### src/rtl/checkers_pkg.sv
// Shared checkers types: cell codes, response codes, FSM states, board geometry and the standard start position.
package checkers_pkg;

    localparam int unsigned CELL_W  = 3;
    localparam int unsigned BOARD_W = 192;
    localparam int unsigned IDX_W   = 8;

    localparam logic [CELL_W-1:0] CELL_EMPTY   = 3'b000;
    localparam logic [CELL_W-1:0] CELL_P1_MAN  = 3'b001;
    localparam logic [CELL_W-1:0] CELL_P2_MAN  = 3'b010;
    localparam logic [CELL_W-1:0] CELL_P1_KING = 3'b101;
    localparam logic [CELL_W-1:0] CELL_P2_KING = 3'b110;

    typedef enum logic [1:0] {
        RSP_OK         = 2'b00,
        RSP_CAPTURE    = 2'b01,
        RSP_ILLEGAL    = 2'b10,
        RSP_WRONG_TURN = 2'b11
    } rsp_code_e;

    typedef enum logic [2:0] {
        ST_IDLE,
        ST_FETCH,
        ST_CHECK,
        ST_COMMIT,
        ST_RESP
    } state_e;

    // Bit offset of cell (x,y): 3*(8*y+x); {y,x} is 8*y+x.
    function automatic logic [IDX_W-1:0] cell_idx(input logic [2:0] x, input logic [2:0] y);
        return IDX_W'({y, x}) * IDX_W'(CELL_W);
    endfunction

    // Men on dark squares ((x+y) odd): P1 on rows 0-2, P2 on rows 5-7.
    function automatic logic [BOARD_W-1:0] gen_std_start();
        logic [BOARD_W-1:0] b;
        b = '0;
        for (int y = 0; y < 8; y++) begin
            for (int x = 0; x < 8; x++) begin
                if (((x + y) % 2) == 1) begin
                    if (y < 3)      b[cell_idx(3'(x), 3'(y)) +: CELL_W] = CELL_P1_MAN;
                    else if (y > 4) b[cell_idx(3'(x), 3'(y)) +: CELL_W] = CELL_P2_MAN;
                end
            end
        end
        return b;
    endfunction

    localparam logic [BOARD_W-1:0] STD_START = gen_std_start();

endpackage

### src/rtl/board_move_engine_if.sv
// Command/response/board bus between a move-command source and board_move_engine.
interface board_move_engine_if;
    import checkers_pkg::*;

    logic               new_game;
    logic               cmd_valid;
    logic               cmd_ready;
    logic               cmd_player;
    logic [2:0]         cmd_src_x;
    logic [2:0]         cmd_src_y;
    logic [2:0]         cmd_dst_x;
    logic [2:0]         cmd_dst_y;
    logic               rsp_valid;
    logic [1:0]         rsp_code;
    logic [BOARD_W-1:0] board_out;
    logic               turn;
    logic               board_changed;

    modport slave (
        input  new_game, cmd_valid, cmd_player, cmd_src_x, cmd_src_y, cmd_dst_x, cmd_dst_y,
        output cmd_ready, rsp_valid, rsp_code, board_out, turn, board_changed
    );

    modport master (
        output new_game, cmd_valid, cmd_player, cmd_src_x, cmd_src_y, cmd_dst_x, cmd_dst_y,
        input  cmd_ready, rsp_valid, rsp_code, board_out, turn, board_changed
    );
endinterface

### src/rtl/board_cell_rd.sv
// Combinational 3-bit cell read at (x,y) from the packed board vector.
module board_cell_rd
    import checkers_pkg::*;
(
    input  logic [BOARD_W-1:0] board_i,
    input  logic [2:0]         x_i,
    input  logic [2:0]         y_i,
    output logic [CELL_W-1:0]  cell_c_o
);
    // Pure mux; the caller registers the result.
    assign cell_c_o = board_i[cell_idx(x_i, y_i) +: CELL_W];
endmodule

### src/rtl/board_move_engine.sv
// Checkers board owner: validates one move at a time and commits legal moves.
// Optional feature macro KING_PROMOTE_EN: men reaching the far row are crowned during commit.
module board_move_engine
    import checkers_pkg::*;
#(
    parameter logic [BOARD_W-1:0] INIT_BOARD = STD_START
) (
    input  logic               clk,
    input  logic               rst,
    board_move_engine_if.slave bus
);

    state_e             state_q;
    logic [BOARD_W-1:0] board_q, board_d;
    logic               turn_q;
    logic               player_q;
    logic [2:0]         src_x_q, src_y_q, dst_x_q, dst_y_q;
    logic [CELL_W-1:0]  src_cell_q, dst_cell_q, mid_cell_q;
    rsp_code_e          code_q, code_d;
    logic               rsp_valid_q;
    rsp_code_e          rsp_code_q;
    logic               board_changed_q;

    logic [CELL_W-1:0]  src_rd_c, dst_rd_c, mid_rd_c, land_cell_c;
    logic signed [3:0]  dx_c, dy_c;
    logic [3:0]         adx_c, ady_c;
    logic [2:0]         mid_x_c, mid_y_c;
    logic               src_own_c, src_king_c, mid_opp_c, step_fwd_c, jump_fwd_c;

    // Signed deltas and jump midpoint; the midpoint only matters when |dx|=|dy|=2.
    assign dx_c    = $signed({1'b0, dst_x_q}) - $signed({1'b0, src_x_q});
    assign dy_c    = $signed({1'b0, dst_y_q}) - $signed({1'b0, src_y_q});
    assign adx_c   = dx_c[3] ? 4'(-dx_c) : 4'(dx_c);
    assign ady_c   = dy_c[3] ? 4'(-dy_c) : 4'(dy_c);
    assign mid_x_c = src_x_q + 3'(dx_c >>> 1);
    assign mid_y_c = src_y_q + 3'(dy_c >>> 1);

    board_cell_rd u_rd_src (.board_i(board_q), .x_i(src_x_q), .y_i(src_y_q), .cell_c_o(src_rd_c));
    board_cell_rd u_rd_dst (.board_i(board_q), .x_i(dst_x_q), .y_i(dst_y_q), .cell_c_o(dst_rd_c));
    board_cell_rd u_rd_mid (.board_i(board_q), .x_i(mid_x_c), .y_i(mid_y_c), .cell_c_o(mid_rd_c));

    // Ownership and direction terms from the fetched cells.
    assign src_own_c  = player_q ? (src_cell_q == CELL_P2_MAN || src_cell_q == CELL_P2_KING)
                                 : (src_cell_q == CELL_P1_MAN || src_cell_q == CELL_P1_KING);
    assign src_king_c = (src_cell_q == CELL_P1_KING) || (src_cell_q == CELL_P2_KING);
    assign mid_opp_c  = player_q ? (mid_cell_q == CELL_P1_MAN || mid_cell_q == CELL_P1_KING)
                                 : (mid_cell_q == CELL_P2_MAN || mid_cell_q == CELL_P2_KING);
    assign step_fwd_c = player_q ? (dy_c == -4'sd1) : (dy_c == 4'sd1);
    assign jump_fwd_c = player_q ? (dy_c == -4'sd2) : (dy_c == 4'sd2);

    // Legality in priority order: turn, ownership/occupancy, step, jump, otherwise illegal.
    always_comb begin
        code_d = RSP_ILLEGAL;
        if (player_q != turn_q) begin
            code_d = RSP_WRONG_TURN;
        end else if (!src_own_c || dst_cell_q != CELL_EMPTY) begin
            code_d = RSP_ILLEGAL;
        end else if (adx_c == 4'd1 && ady_c == 4'd1 && (src_king_c || step_fwd_c)) begin
            code_d = RSP_OK;
        end else if (adx_c == 4'd2 && ady_c == 4'd2 && mid_opp_c && (src_king_c || jump_fwd_c)) begin
            code_d = RSP_CAPTURE;
        end
    end

    // Code of the piece as it lands on the destination.
    always_comb begin
        land_cell_c = src_cell_q;
`ifdef KING_PROMOTE_EN
        if (src_cell_q == CELL_P1_MAN && dst_y_q == 3'd7) begin
            land_cell_c = CELL_P1_KING;
        end else if (src_cell_q == CELL_P2_MAN && dst_y_q == 3'd0) begin
            land_cell_c = CELL_P2_KING;
        end
`endif
    end

    // Board image after a legal move; the destination is written last.
    always_comb begin
        board_d = board_q;
        board_d[cell_idx(src_x_q, src_y_q) +: CELL_W] = CELL_EMPTY;
        if (code_q == RSP_CAPTURE) begin
            board_d[cell_idx(mid_x_c, mid_y_c) +: CELL_W] = CELL_EMPTY;
        end
        board_d[cell_idx(dst_x_q, dst_y_q) +: CELL_W] = land_cell_c;
    end

    // Move FSM with registered outputs; new_game overrides any state.
    always_ff @(posedge clk) begin
        if (rst) begin
            state_q         <= ST_IDLE;
            board_q         <= INIT_BOARD;
            turn_q          <= 1'b0;
            player_q        <= 1'b0;
            src_x_q         <= '0;
            src_y_q         <= '0;
            dst_x_q         <= '0;
            dst_y_q         <= '0;
            src_cell_q      <= CELL_EMPTY;
            dst_cell_q      <= CELL_EMPTY;
            mid_cell_q      <= CELL_EMPTY;
            code_q          <= RSP_OK;
            rsp_valid_q     <= 1'b0;
            rsp_code_q      <= RSP_OK;
            board_changed_q <= 1'b0;
        end else if (bus.new_game) begin
            state_q         <= ST_IDLE;
            board_q         <= INIT_BOARD;
            turn_q          <= 1'b0;
            rsp_valid_q     <= 1'b0;
            board_changed_q <= 1'b1;
        end else begin
            rsp_valid_q     <= 1'b0;
            board_changed_q <= 1'b0;
            case (state_q)
                ST_IDLE: begin
                    if (bus.cmd_valid) begin
                        player_q <= bus.cmd_player;
                        src_x_q  <= bus.cmd_src_x;
                        src_y_q  <= bus.cmd_src_y;
                        dst_x_q  <= bus.cmd_dst_x;
                        dst_y_q  <= bus.cmd_dst_y;
                        state_q  <= ST_FETCH;
                    end
                end
                ST_FETCH: begin
                    src_cell_q <= src_rd_c;
                    dst_cell_q <= dst_rd_c;
                    mid_cell_q <= mid_rd_c;
                    state_q    <= ST_CHECK;
                end
                ST_CHECK: begin
                    code_q  <= code_d;
                    state_q <= ST_COMMIT;
                end
                ST_COMMIT: begin
                    if (code_q == RSP_OK || code_q == RSP_CAPTURE) begin
                        board_q         <= board_d;
                        turn_q          <= ~turn_q;
                        board_changed_q <= 1'b1;
                    end
                    rsp_valid_q <= 1'b1;
                    rsp_code_q  <= code_q;
                    state_q     <= ST_RESP;
                end
                ST_RESP: begin
                    state_q <= ST_IDLE;
                end
                default: begin
                    state_q <= ST_IDLE;
                end
            endcase
        end
    end

    assign bus.cmd_ready     = (state_q == ST_IDLE) && !bus.new_game;
    assign bus.rsp_valid     = rsp_valid_q;
    assign bus.rsp_code      = rsp_code_q;
    assign bus.board_out     = board_q;
    assign bus.turn          = turn_q;
    assign bus.board_changed = board_changed_q;

endmodule

### src/flat_wrapper.sv
// flat-port wrapper written by rule: the top's interface ports become plain ports
module board_move_engine_flat import checkers_pkg::*;
#(
    parameter logic [BOARD_W-1:0] INIT_BOARD = STD_START
)
  (clk, rst, bus_new_game, bus_cmd_valid, bus_cmd_player, bus_cmd_src_x, bus_cmd_src_y, bus_cmd_dst_x, bus_cmd_dst_y, bus_cmd_ready, bus_rsp_valid, bus_rsp_code, bus_board_out, bus_turn, bus_board_changed);
  board_move_engine_if bus_i ();
  input  logic clk;
  input  logic rst;
  input wire logic [$bits(bus_i.new_game)-1:0] bus_new_game;
  input wire logic [$bits(bus_i.cmd_valid)-1:0] bus_cmd_valid;
  input wire logic [$bits(bus_i.cmd_player)-1:0] bus_cmd_player;
  input wire logic [$bits(bus_i.cmd_src_x)-1:0] bus_cmd_src_x;
  input wire logic [$bits(bus_i.cmd_src_y)-1:0] bus_cmd_src_y;
  input wire logic [$bits(bus_i.cmd_dst_x)-1:0] bus_cmd_dst_x;
  input wire logic [$bits(bus_i.cmd_dst_y)-1:0] bus_cmd_dst_y;
  output wire logic [$bits(bus_i.cmd_ready)-1:0] bus_cmd_ready;
  output wire logic [$bits(bus_i.rsp_valid)-1:0] bus_rsp_valid;
  output wire logic [$bits(bus_i.rsp_code)-1:0] bus_rsp_code;
  output wire logic [$bits(bus_i.board_out)-1:0] bus_board_out;
  output wire logic [$bits(bus_i.turn)-1:0] bus_turn;
  output wire logic [$bits(bus_i.board_changed)-1:0] bus_board_changed;
  assign bus_i.new_game = bus_new_game;
  assign bus_i.cmd_valid = bus_cmd_valid;
  assign bus_i.cmd_player = bus_cmd_player;
  assign bus_i.cmd_src_x = bus_cmd_src_x;
  assign bus_i.cmd_src_y = bus_cmd_src_y;
  assign bus_i.cmd_dst_x = bus_cmd_dst_x;
  assign bus_i.cmd_dst_y = bus_cmd_dst_y;
  assign bus_cmd_ready = bus_i.cmd_ready;
  assign bus_rsp_valid = bus_i.rsp_valid;
  assign bus_rsp_code = bus_i.rsp_code;
  assign bus_board_out = bus_i.board_out;
  assign bus_turn = bus_i.turn;
  assign bus_board_changed = bus_i.board_changed;
  board_move_engine #(.INIT_BOARD(INIT_BOARD)) u_core (.clk(clk), .rst(rst), .bus(bus_i));
endmodule
### config.mk
export PLATFORM = ihp-sg13g2
export DESIGN_NAME = board_move_engine_flat
export DESIGN_NICKNAME = d
export VERILOG_FILES = /design/src/rtl/checkers_pkg.sv /design/src/rtl/board_move_engine_if.sv /design/src/rtl/board_cell_rd.sv /design/src/rtl/board_move_engine.sv /design/src/flat_wrapper.sv
export SDC_FILE = /design/constraint.sdc
export NUM_CORES = 1
export LEC_CHECK = 0
export ABC_CLOCK_PERIOD_IN_PS = 3200
export BUFFER_PORTS_ARGS = -buffer_cell sg13g2_buf_2
export CAP_MARGIN = 15
export CORE_MARGIN = 22
export CORE_UTILIZATION = 52
export DETAILED_ROUTE_END_ITERATION = 12
export HOLD_SLACK_MARGIN = 0.12
export PLACE_DENSITY = 0.79
export SLEW_MARGIN = 30
export SYNTH_ARGS = -nofsm -noshare
export SYNTH_HDL_FRONTEND = slang
export SYNTH_HIERARCHICAL = 1
export SYNTH_SLANG_ARGS = --single-unit
export TNS_END_PERCENT = 5
### constraint.sdc
create_clock -name clk -period 3.2 [get_ports clk]
set_input_delay 0.16 -clock clk [delete_from_list [all_inputs] [get_ports clk]]
set_output_delay 0.16 -clock clk [all_outputs]
set_load 0.01 [all_outputs]
==> reports/qor.txt, run 1 <==
Bufs and invs on worst path: 2
diode count: 0
Yosys warnings: 7
Vias/cell: 7.98
die width: 294 um
sequential share of power: 0.562
Crit Path Class: reg -> reg
mapped cell area: 0.0325 mm2
drt pass-1 iters: 5
worst r2r src: u_core/dst_x_q[1]
htree depth: 2
initial antenna violation count: 0
share of cells above drive strength 1: 0.109
DRC Markers: 0
slew margin rel.: 0.504
max-fanout violation count: 0
Sw Share: 0.191
final setup TNS: 0 ns
total power: 6.69 mW
Post-DP HPWL: 93200 um
Stages on worst setup path: 8
Cell Pwr Density: 180 mW/mm2
CP delay by family, top: simple AND/OR/NAND/NOR gates
status: complete, no violations
Pleak: 1690 nW
Crit-path slowest cell: nor2_1
pre-CTS WS: 0.714 ns
peak supply drop: 5.25 mV
RSZ-0062 raised after global routing: false
# clock sinks: 223
clock share of power: 0.331
startpoint types: flip-flop
vias in the first global route: 18.8k
Least-Margin Pin Slew: 1.24 ns
largest net degree at the start of global routing: 9
final WL: 113000 um
worst-path cell chain: buf_1 > buf_1 > nor3_2 > xor2_1 > nor2_1 > nand2_1 > o21ai_1 > nand2b_1
root buffer cell: buf_8
GP Congestion: 0.678
Boundary Pins: 215
fin cells: 2573
initial cell density of the core: 0.530
total grt overflow: 0
hold path startpoint: u_core/dst_cell_q[2]
Crit. End Element: flip-flop
Period Utilization, post-route: 0.844
Combinational Power Share: 0.107
I/O Buffers: 214
post-route setup slack: 0.499 ns
HP Class: reg -> reg
worst setup path startpoint: u_core/dst_x_q[1]
CTS tree: built
maximum clock rate: 0.370 GHz
# rows: 65
die area: 0.0864 mm2
R2R depth: 8
Die Span Y: 294 um
WP data arrival: 2.89 ns
WP data required: 3.39 ns
Slowest Stage Delay on Critical Path: 0.49 ns
sw power: 1.28 mW
Hold Path Cell Cnt: 2
number of tapcells: 0
syn avg cell area: 15.7 um2
endpoints failing hold: 0
total CTS buffers: 33
Clk Latency, worst-skew pair: 0.32 ns
Core Region: 0.0613 mm2
post-DR wirelength/cell: 44.1 um
Clock Skews: 0.0120 ns
fin. max-slew vios: 0
nets@finish: 2591
Inst Count DP: 2522
most frequent CP cell: buf_1
clock buffer depth: 3
min cycle time layout: 2.70 ns
drt first-iter violations: 2987
first-pass GRT wire length: 159000 um
Max Cap Violations: 0
clock slew at reported path FFs: 0.03 ns
Gate Count Post-Synth: 2072
Antenna Nets Post-Route: 0
gr usage total: 0.167
Int Pwr: 5.41 mW
Vias: 20.5k
area grow syn2layout: 14.2%
Layout Utilization: 0.605
Max FO, Critical Path: 8
Post-CTS Setup Inserts: 0
setup violators final: 0
## registers in the layout, indices dropped and copies added (netlist names), 3 cells and up
name	cells
u_core/bus.board_out	192
u_core/dst_cell_q	3
u_core/dst_x_q	3
u_core/dst_y_q	3
u_core/land_cell_c	3
u_core/src_x_q	3
u_core/src_y_q	3
u_core/state_q	3
## layer usage
| layer | up-vias | track usage | routed length (um) |
|---|---|---|---|
| Metal5 | - | 0.0146 | 3970 |
| Metal2 | 9339 | 0.365 | 43900 |
| Metal3 | 2202 | 0.250 | 46500 |
| Metal4 | 273 | 0.0531 | 19100 |
| Metal1 | 8715 | - | - |
## per-stage QoR
stage | hold slack [ns] | cell area [um2]
CTS | 0.308 | 37100
floorplan | 0.266 | 34100
finish | 0.316 | 37100
detailed placement | 0.301 | 35400
global route | 0.324 | 37100
global placement | 0.291 | 35400
## final timing paths
| kind | to | slack [ns] |
|---|---|---|
| min | u_core/dst_cell_q[2] | 0.32 |
| max | u_core/bus.board_out[68] | 0.50 |
| max reg2reg | u_core/bus.board_out[68] | 0.50 |
| min reg2reg | u_core/dst_cell_q[2] | 0.32 |
## placed cells by master, fill, tap and decap left out, drive strengths merged
master	instances
and3	13
and2	77
xnor2	15
inv	36
nor3	65
dlygate4sd3	17
a22oi	142
or3	1
nor2	172
a21o	64
dfrbpq	223
nand2b	48
or2	12
mux4	131
mux2	26
a221oi	32
a21oi	161
nand3	125
or4	5
o21ai	166
and4	4
xor2	6
nor4	44
buf	475
nand3b	10
nand4	22
nand2	210
nor2b	48
tiehi	223
## timing repair
action                                  4_1_cts  5_1_grt
resized for setup                             0        0
endpoints found under the hold margin        19        0
hold buffers                                 17        0
endpoints found under the setup margin        0        0
## worst reg2reg max path: cells and delay by family, from the launching register on
family	cells	stage delay [ns]
AOI/OAI and AO/OA	1	0.18
xor gates and xnor gates	1	0.47
buffers and inverters	2	0.32
and+or+nand+nor	4	1.41
DFF	1	0.21
## power by group through the flow
stage                     clock, mW  combinational (mW)  sequential [mW]
after floorplan                   0               0.532             3.79
after global placement            0               0.652             3.79
after detailed placement          0               0.664             3.79
after CTS                      2.21               0.678             3.76
after global routing           2.31               0.743             3.76
final                          2.22               0.716             3.76
## cell type report
cell class	count	area [um2]
repair buffers	459	3900
flip-flops and latches	223	10900
tie cells	223	1620
multi-input cells	1599	19000
inverters	35	223
fillers	3286	24200
clock buffers	33	1390
clock inverters	1	5.44
Note: power is estimated with default switching activity, not from simulation.
==> run 2: changes to the inputs <==
--- a/config.mk
+++ b/config.mk
@@ -5,14 +5,15 @@
 export SDC_FILE = /design/constraint.sdc
 export NUM_CORES = 1
 export LEC_CHECK = 0
-export ABC_CLOCK_PERIOD_IN_PS = 3200
+export ABC_AREA = 1
+export ABC_CLOCK_PERIOD_IN_PS = 2400
 export BUFFER_PORTS_ARGS = -buffer_cell sg13g2_buf_2
 export CAP_MARGIN = 15
 export CORE_MARGIN = 22
 export CORE_UTILIZATION = 52
 export DETAILED_ROUTE_END_ITERATION = 12
 export HOLD_SLACK_MARGIN = 0.12
-export PLACE_DENSITY = 0.79
+export PLACE_DENSITY = 0.82
 export SLEW_MARGIN = 30
 export SYNTH_ARGS = -nofsm -noshare
 export SYNTH_HDL_FRONTEND = slang
==> constraint.sdc (replaced) <==
create_clock -name clk -period 2.4 [get_ports clk]
set_input_delay 0.12 -clock clk [delete_from_list [all_inputs] [get_ports clk]]
set_output_delay 0.12 -clock clk [all_outputs]
set_load 0.01 [all_outputs]
==> run 2 against run 1 <==
Net effect: area after synthesis grew 9.4%; critical path type unchanged; largest power group unchanged; final cell count grew 43%; die area increased by 8.0%; clock power up 34%; sequential share of layout area is 2.5 points lower.
==> reports/qor.txt, run 2 <==
CTS tree: built
slew margin rel.: 0.810 (+0.306)
Max Cap Violations: 0 (unchanged)
syn avg cell area: 11.8 um2 (-25%)
nets@finish: 3693 (+43%)
Crit. End Element: flip-flop
Cell Pwr Density: 242 mW/mm2 (+34%)
first-pass GRT wire length: 181000 um (+14%)
Int Pwr: 7.37 mW (+36%)
Layout Utilization: 0.604 (about the same)
Max FO, Critical Path: 8 (unchanged)
Vias: 25.1k (+22%)
number of tapcells: 0 (unchanged)
initial antenna violation count: 0 (unchanged)
total CTS buffers: 33 (unchanged)
Sw Share: 0.248 (+0.0561)
setup violators final: 0 (unchanged)
routed wl Metal3: 56400 um (+21%)
commonest non-fill, non-tap cell in the layout: nand2_1
WP data required: 2.60 ns (-0.79 ns)
Hold Slack: 0.300 ns (-0.0161 ns)
diode count: 0 (unchanged)
initial cell density of the core: 0.530 (about the same)
endpoints failing hold: 0 (unchanged)
Die Span Y: 305 um (+3.9%)
# rows: 68 (+4.6%)
largest net degree at the start of global routing: 9 (unchanged)
maximum clock rate: 0.428 GHz (+16%)
peak supply drop: 6.73 mV (+28%)
Least-Margin Pin Slew: 0.476 ns (-0.767 ns)
startpoint types: flip-flop
Crit-path slowest cell: dfrbpq_1
number of flip-flops in the largest register: 192 (unchanged)
Slowest Stage Delay on Critical Path: 0.22 ns (-0.27 ns)
clock slew at reported path FFs: 0.03 ns (about the same)
RSZ-0062 raised after global routing: true
post-DR wirelength/cell: 35.2 um (-20%)
Pleak: 1790 nW (+6.3%)
max-fanout violation count: 0 (unchanged)
I/O Buffers: 214 (unchanged)
mapped cell area: 0.0355 mm2 (+9.4%)
Gate Count Post-Synth: 3016 (+46%)
drt first-iter violations: 3021 (+1.1%)
# clock sinks: 223 (unchanged)
sequential share of power: 0.512 (-0.050)
GP Congestion: 0.771 (+14%)
final setup TNS: 0 ns (unchanged)
Antenna Nets Post-Route: 0 (unchanged)
die area: 0.0933 mm2 (+8.0%)
vias in the first global route: 22.6k (+20%)
Clock Skews: 0.0157 ns (+0.00370 ns)
area grow syn2layout: 14.1% (about the same)
Bufs and invs on worst path: 4 (+2)
HP Class: reg -> reg
fin. max-slew vios: 0 (unchanged)
Period Utilization, post-route: 0.973 (+0.129)
final WL: 129000 um (+14%)
gr usage total: 0.176 (+0.00906)
die width: 305 um (+3.9%)
htree depth: 2 (unchanged)
Combinational Power Share: 0.185 (+0.078)
min cycle time layout: 2.34 ns (-0.366 ns)
most frequent CP cell: nand3_1
clock share of power: 0.303 (-0.028)
CP delay by family, top: simple AND/OR/NAND/NOR gates
Vias/cell: 6.82 (-15%)
share of cells above drive strength 1: 0.112 (+0.00263)
Boundary Pins: 215 (unchanged)
root buffer cell: buf_8
total grt overflow: 0 (unchanged)
drt pass-1 iters: 7 (+2)
Yosys warnings: 7 (unchanged)
most frequent cells in the layout: nand2_1, nand3_1, buf_1
worst-path cell chain: inv_1 > nor2_2 > nor2_2 > xnor2_1 > nor2_2 > nand3_1 > a21oi_2 > buf_8 > buf_2 > buf_2 > nand2_1 > nand3_1 > nand3_1 > nand3_1 > nand3_1 > nand2_1 > nand2_1 > nand2_1 > o21ai_1 > a21oi_1
final instance area: 0.0406 mm2 (+9.4%)
DRC Markers: 0 (unchanged)
DP Area: 0.0387 mm2 (+9.4%)
Metal2 WL: 47000 um (+7.1%)
Clk Latency, worst-skew pair: 0.34 ns (+0.02 ns)
Core Region: 0.0671 mm2 (+9.4%)
Crit Path Class: reg -> reg
status: complete, no violations
sw power: 2.43 mW (+89%)
fin cells: 3675 (+43%)
WL Metal4: 20900 um (+9.0%)
clock buffer depth: 3 (unchanged)
WP data arrival: 2.53 ns (-0.36 ns)
Inst Count DP: 3618 (+43%)
Post-DP HPWL: 106000 um (+14%)
run 2: area by class of cell:
class / instances / area (um2)
clock inverter: 1 / 5.44
clock buffer: 33 / 1390
timing repair buffer: 639 / 5420
sequential: 223 / 10900
multi-input combinational: 2345 / 19900
fill: 3939 / 26600
tie: 223 / 1620
inverter: 211 / 1300
run 2: worst reg2reg max path, stage by stage, from the launching register on:
cell and delay (ns):
dfrbpq_1 0.22, inv_1 0.07, nor2_2 0.09, nor2_2 0.06
xnor2_1 0.12, nor2_2 0.09, nand3_1 0.22, a21oi_2 0.13
buf_8 0.11, buf_2 0.12, buf_2 0.18, nand2_1 0.08
nand3_1 0.05, nand3_1 0.17, nand3_1 0.08, nand3_1 0.09
nand2_1 0.07, nand2_1 0.05, nand2_1 0.04, o21ai_1 0.08
a21oi_1 0.08
run 2: power groups by stage:
stage	Combinational, mW	Sequential, mW	Clock (mW)
after floorplan	1.37	5.06	0
after global placement	1.65	5.06	0
after detailed placement	1.66	5.06	0
after CTS	1.69	5.02	2.96
after global routing	1.91	5.02	3.09
final	1.82	5.02	2.97
run 2: metrics by stage:
step	power [mW]	worst slack, ns
finish	9.80	0.0650
detailed placement	6.73	-0.000111
CTS	9.67	0.0455
global placement	6.71	0.0960
global route	10.0	-0.0222
floorplan	6.43	0.408
run 2: final timing paths:
kind / end / slack, ns / from / depth (start not counted)
max: u_core/mid_cell_q[0] / 0.06 / u_core/src_x_q[1] / 20
min: u_core/dst_cell_q[1] / 0.30 / u_core/dst_cell_q[1] / 2
max reg2reg: u_core/mid_cell_q[0] / 0.06 / u_core/src_x_q[1] / 20
min reg2reg: u_core/dst_cell_q[1] / 0.30 / u_core/dst_cell_q[1] / 2
run 2: metal layers:
metal,share of wire,GRT usage,up-vias
Metal4,0.16,0.0419,355
Metal1,-,-,11100
Metal3,0.44,0.281,2473
Metal5,0.040,0.0163,-
Metal2,0.36,0.374,11100
run 2: repair_timing:
action | in CTS | in global routing
hold buffers | 17 | 0
resized for setup | 0 | 18
endpoints found under the setup margin | 1 | 122
setup buffers | 1 | 5
pin swaps | 1 | 4
endpoints found under the hold margin | 20 | 0
==> run 3: changes to the inputs <==
--- a/config.mk
+++ b/config.mk
@@ -9,6 +9,7 @@
 export ABC_CLOCK_PERIOD_IN_PS = 2400
 export BUFFER_PORTS_ARGS = -buffer_cell sg13g2_buf_2
 export CAP_MARGIN = 15
+export CORE_ASPECT_RATIO = 1.1
 export CORE_MARGIN = 22
 export CORE_UTILIZATION = 52
 export DETAILED_ROUTE_END_ITERATION = 12
==> run 3 against run 2 <==
Net effect: routed wire length down 2.1%; die area hardly changed; non-clock buffer count is 18 higher; clock skew barely moved; sequential cell count is the same; critical path type unchanged; critical endpoint is now u_core/bus.board_out[71]; largest cell class unchanged; highest routed layer unchanged.
==> reports/qor.txt, run 3 (synthesis results as in run 2) <==
status: complete, no violations
WP data required: 2.60 ns (about the same)
Max Cap Violations: 0 (unchanged)
fin. max-slew vios: 0 (unchanged)
# clock sinks: 223 (unchanged)
die width: 293 um (-4.0%)
HP Class: reg -> reg
I/O Buffers: 214 (unchanged)
Bufs and invs on worst path: 3 (-1)
Crit Path Class: reg -> reg
worst-path cell chain: inv_8 > nor2_2 > nor2_2 > xnor2_1 > nor2_2 > nand3_1 > buf_4 > nand2_1 > nand2_1 > nand2_1 > nor2_1 > nand3_1 > nand2_2 > nor2b_2 > buf_1 > nand2_1 > nand4_1 > a21oi_1
area grow syn2layout: 14.9%
clock buffer depth: 3 (unchanged)
min cycle time layout: 2.35 ns (+0.0191 ns)
hold path startpoint: u_core/dst_cell_q[1]
# rows: 72 (+5.9%)
clock share of power: 0.302 (about the same)
Reg-to-Reg End: u_core/bus.board_out[71]
Inst Count DP: 3630 (+0.33%)
Pleak: 1830 nW (+1.8%)
Post-DP HPWL: 105000 um (-1.2%)
Cell Pwr Density: 240 mW/mm2 (-0.69%)
most frequent cells in the layout: nand2_1, nand3_1, buf_1
Die Span Y: 318 um (+4.2%)
Vias: 24.9k (-0.55%)
Sw Share: 0.246 (-0.00134)
final WL: 127000 um (-2.1%)
final setup TNS: 0 ns (unchanged)
post-route setup slack: 0.0459 ns (-0.0191 ns)
sequential share of power: 0.512 (about the same)
slew margin rel.: 0.842 (+0.0315)
startpoint types: flip-flop
reg2reg setup slack: 0.05 ns (-0.02 ns)
post-DR wirelength/cell: 34.3 um (-2.6%)
Boundary Pins: 215 (unchanged)
gr usage total: 0.171 (-0.00413)
diode count: 0 (unchanged)
initial antenna violation count: 0 (unchanged)
worst r2r src: u_core/dst_x_q[1]
WP data arrival: 2.55 ns (+0.02 ns)
Hold Path Cell Cnt: 2 (unchanged)
Combinational Power Share: 0.186 (about the same)
nets@finish: 3711 (+0.49%)
total grt overflow: 0 (unchanged)
CTS tree: built
GP Congestion: 0.676 (-12%)
most frequent CP cell: nand2_1
Core Region: 0.0678 mm2 (+1.0%)
Crit. End Element: flip-flop
initial cell density of the core: 0.524 (-0.00533)
R2R depth: 18 (-10%)
Clock Skews: 0.0154 ns (-0.000378 ns)
Least-Margin Pin Slew: 0.397 ns (-0.0791 ns)
drt first-iter violations: 3300 (+9.2%)
Hold Path Sink: u_core/dst_cell_q[1]
endpoints failing hold: 0 (unchanged)
total CTS buffers: 33 (unchanged)
Slowest Stage Delay on Critical Path: 0.24 ns (+0.02 ns)
Vias/cell: 6.75 (-1.0%)
CP delay by family, top: simple AND/OR/NAND/NOR gates
maximum clock rate: 0.425 GHz (-0.81%)
first-pass GRT wire length: 177000 um (-2.2%)
clock slew at reported path FFs: 0.03 ns (about the same)
drt pass-1 iters: 5 (-2)
Period Utilization, post-route: 0.981 (+0.00796)
root buffer cell: buf_8
Max FO, Critical Path: 7 (-1)
peak supply drop: 19.1 mV (+180%)
number of tapcells: 0 (unchanged)
die area: 0.0933 mm2 (about the same)
commonest non-fill, non-tap cell in the layout: nand2_1
max-fanout violation count: 0 (unchanged)
Clk Latency, worst-skew pair: 0.33 ns (about the same)
Int Pwr: 7.39 mW (+0.19%)
pre-CTS WS: 0.0478 ns (+0.0479 ns)
share of cells above drive strength 1: 0.119 (+0.00677)
setup violators final: 0 (unchanged)
number of flip-flops in the largest register: 192 (unchanged)
fin cells: 3693 (+0.49%)
Antenna Nets Post-Route: 0 (unchanged)
sw power: 2.41 mW (-0.53%)
Crit-path slowest cell: buf_1
largest net degree at the start of global routing: 9 (unchanged)
DRC Markers: 0 (unchanged)
vias in the first global route: 21.8k (-3.5%)
htree depth: 2 (unchanged)
## run 3: cell count changes in the layout (fill, tap and decap cells not counted), sizes merged
cell / previous run / this run
buf: 655 / 670
dlygate4sd3: 17 / 20
## run 3: metrics by stage
step	util	hold slack (ns)	total power, mW	instance area (um2)
floorplan	-	0.173	6.43	37200
global placement	0.575	0.270	6.72	39000
detailed placement	0.575	0.273	6.73	39000
CTS	0.601	0.288	9.66	40700
global route	0.602	0.303	10.0	40800
finish	0.602	0.291	9.80	40800
## run 3: power by group through the flow
stage                     clock [mW]  sequential (mW)  combinational (mW)
after floorplan                    0             5.06                1.37
after global placement             0             5.06                1.66
after detailed placement           0             5.06                1.67
after CTS                       2.94             5.02                1.70
after global routing            3.08             5.02                1.93
final                           2.96             5.02                1.82
## run 3: tightest hold or removal path: stages (launching register included)
cell      delay, ns
dfrbpq_1       0.17
inv_1          0.03
a21oi_1        0.05
## run 3: layout make-up
type                    count  area, um2
clock buffers              33       1390
clock inverters             1       5.44
fillers                  3938      27000
inverters                 211       1300
multi-input cells        2345      19900
flip-flops and latches    223      10900
tie cells                 223       1620
repair buffers            657       5740
## run 3: worst max-delay path by stage
stage | end | startpoint | slack (ns) | depth (start not counted)
after floorplan | u_core/mid_cell_q[1] | u_core/dst_x_q[1] | 0.41 | 21
after detailed placement | u_core/mid_cell_q[1] | u_core/dst_x_q[1] | 0.05 | 21
after CTS | u_core/mid_cell_q[1] | u_core/dst_x_q[1] | 0.04 | 21
after global routing | u_core/mid_cell_q[1] | u_core/dst_x_q[1] | -0.05 | 22
after global placement | u_core/mid_cell_q[0] | u_core/dst_x_q[1] | 0.13 | 21
final | u_core/bus.board_out[71] | u_core/dst_x_q[1] | 0.05 | 18
## run 3: metal layers
metal / track usage / wire [um] / part of all wire
Metal5: 0.00443 / 2500 / 0.020
Metal4: 0.0491 / 23400 / 0.18
Metal3: 0.260 / 52600 / 0.42
Metal2: 0.389 / 48100 / 0.38
## run 3: repair_timing
item,in CTS,in global routing
hold buffers,20,0
gates resized for setup,0,11
setup buffers,0,9
endpoints found under the setup margin,0,140
endpoints found under the hold margin,23,0
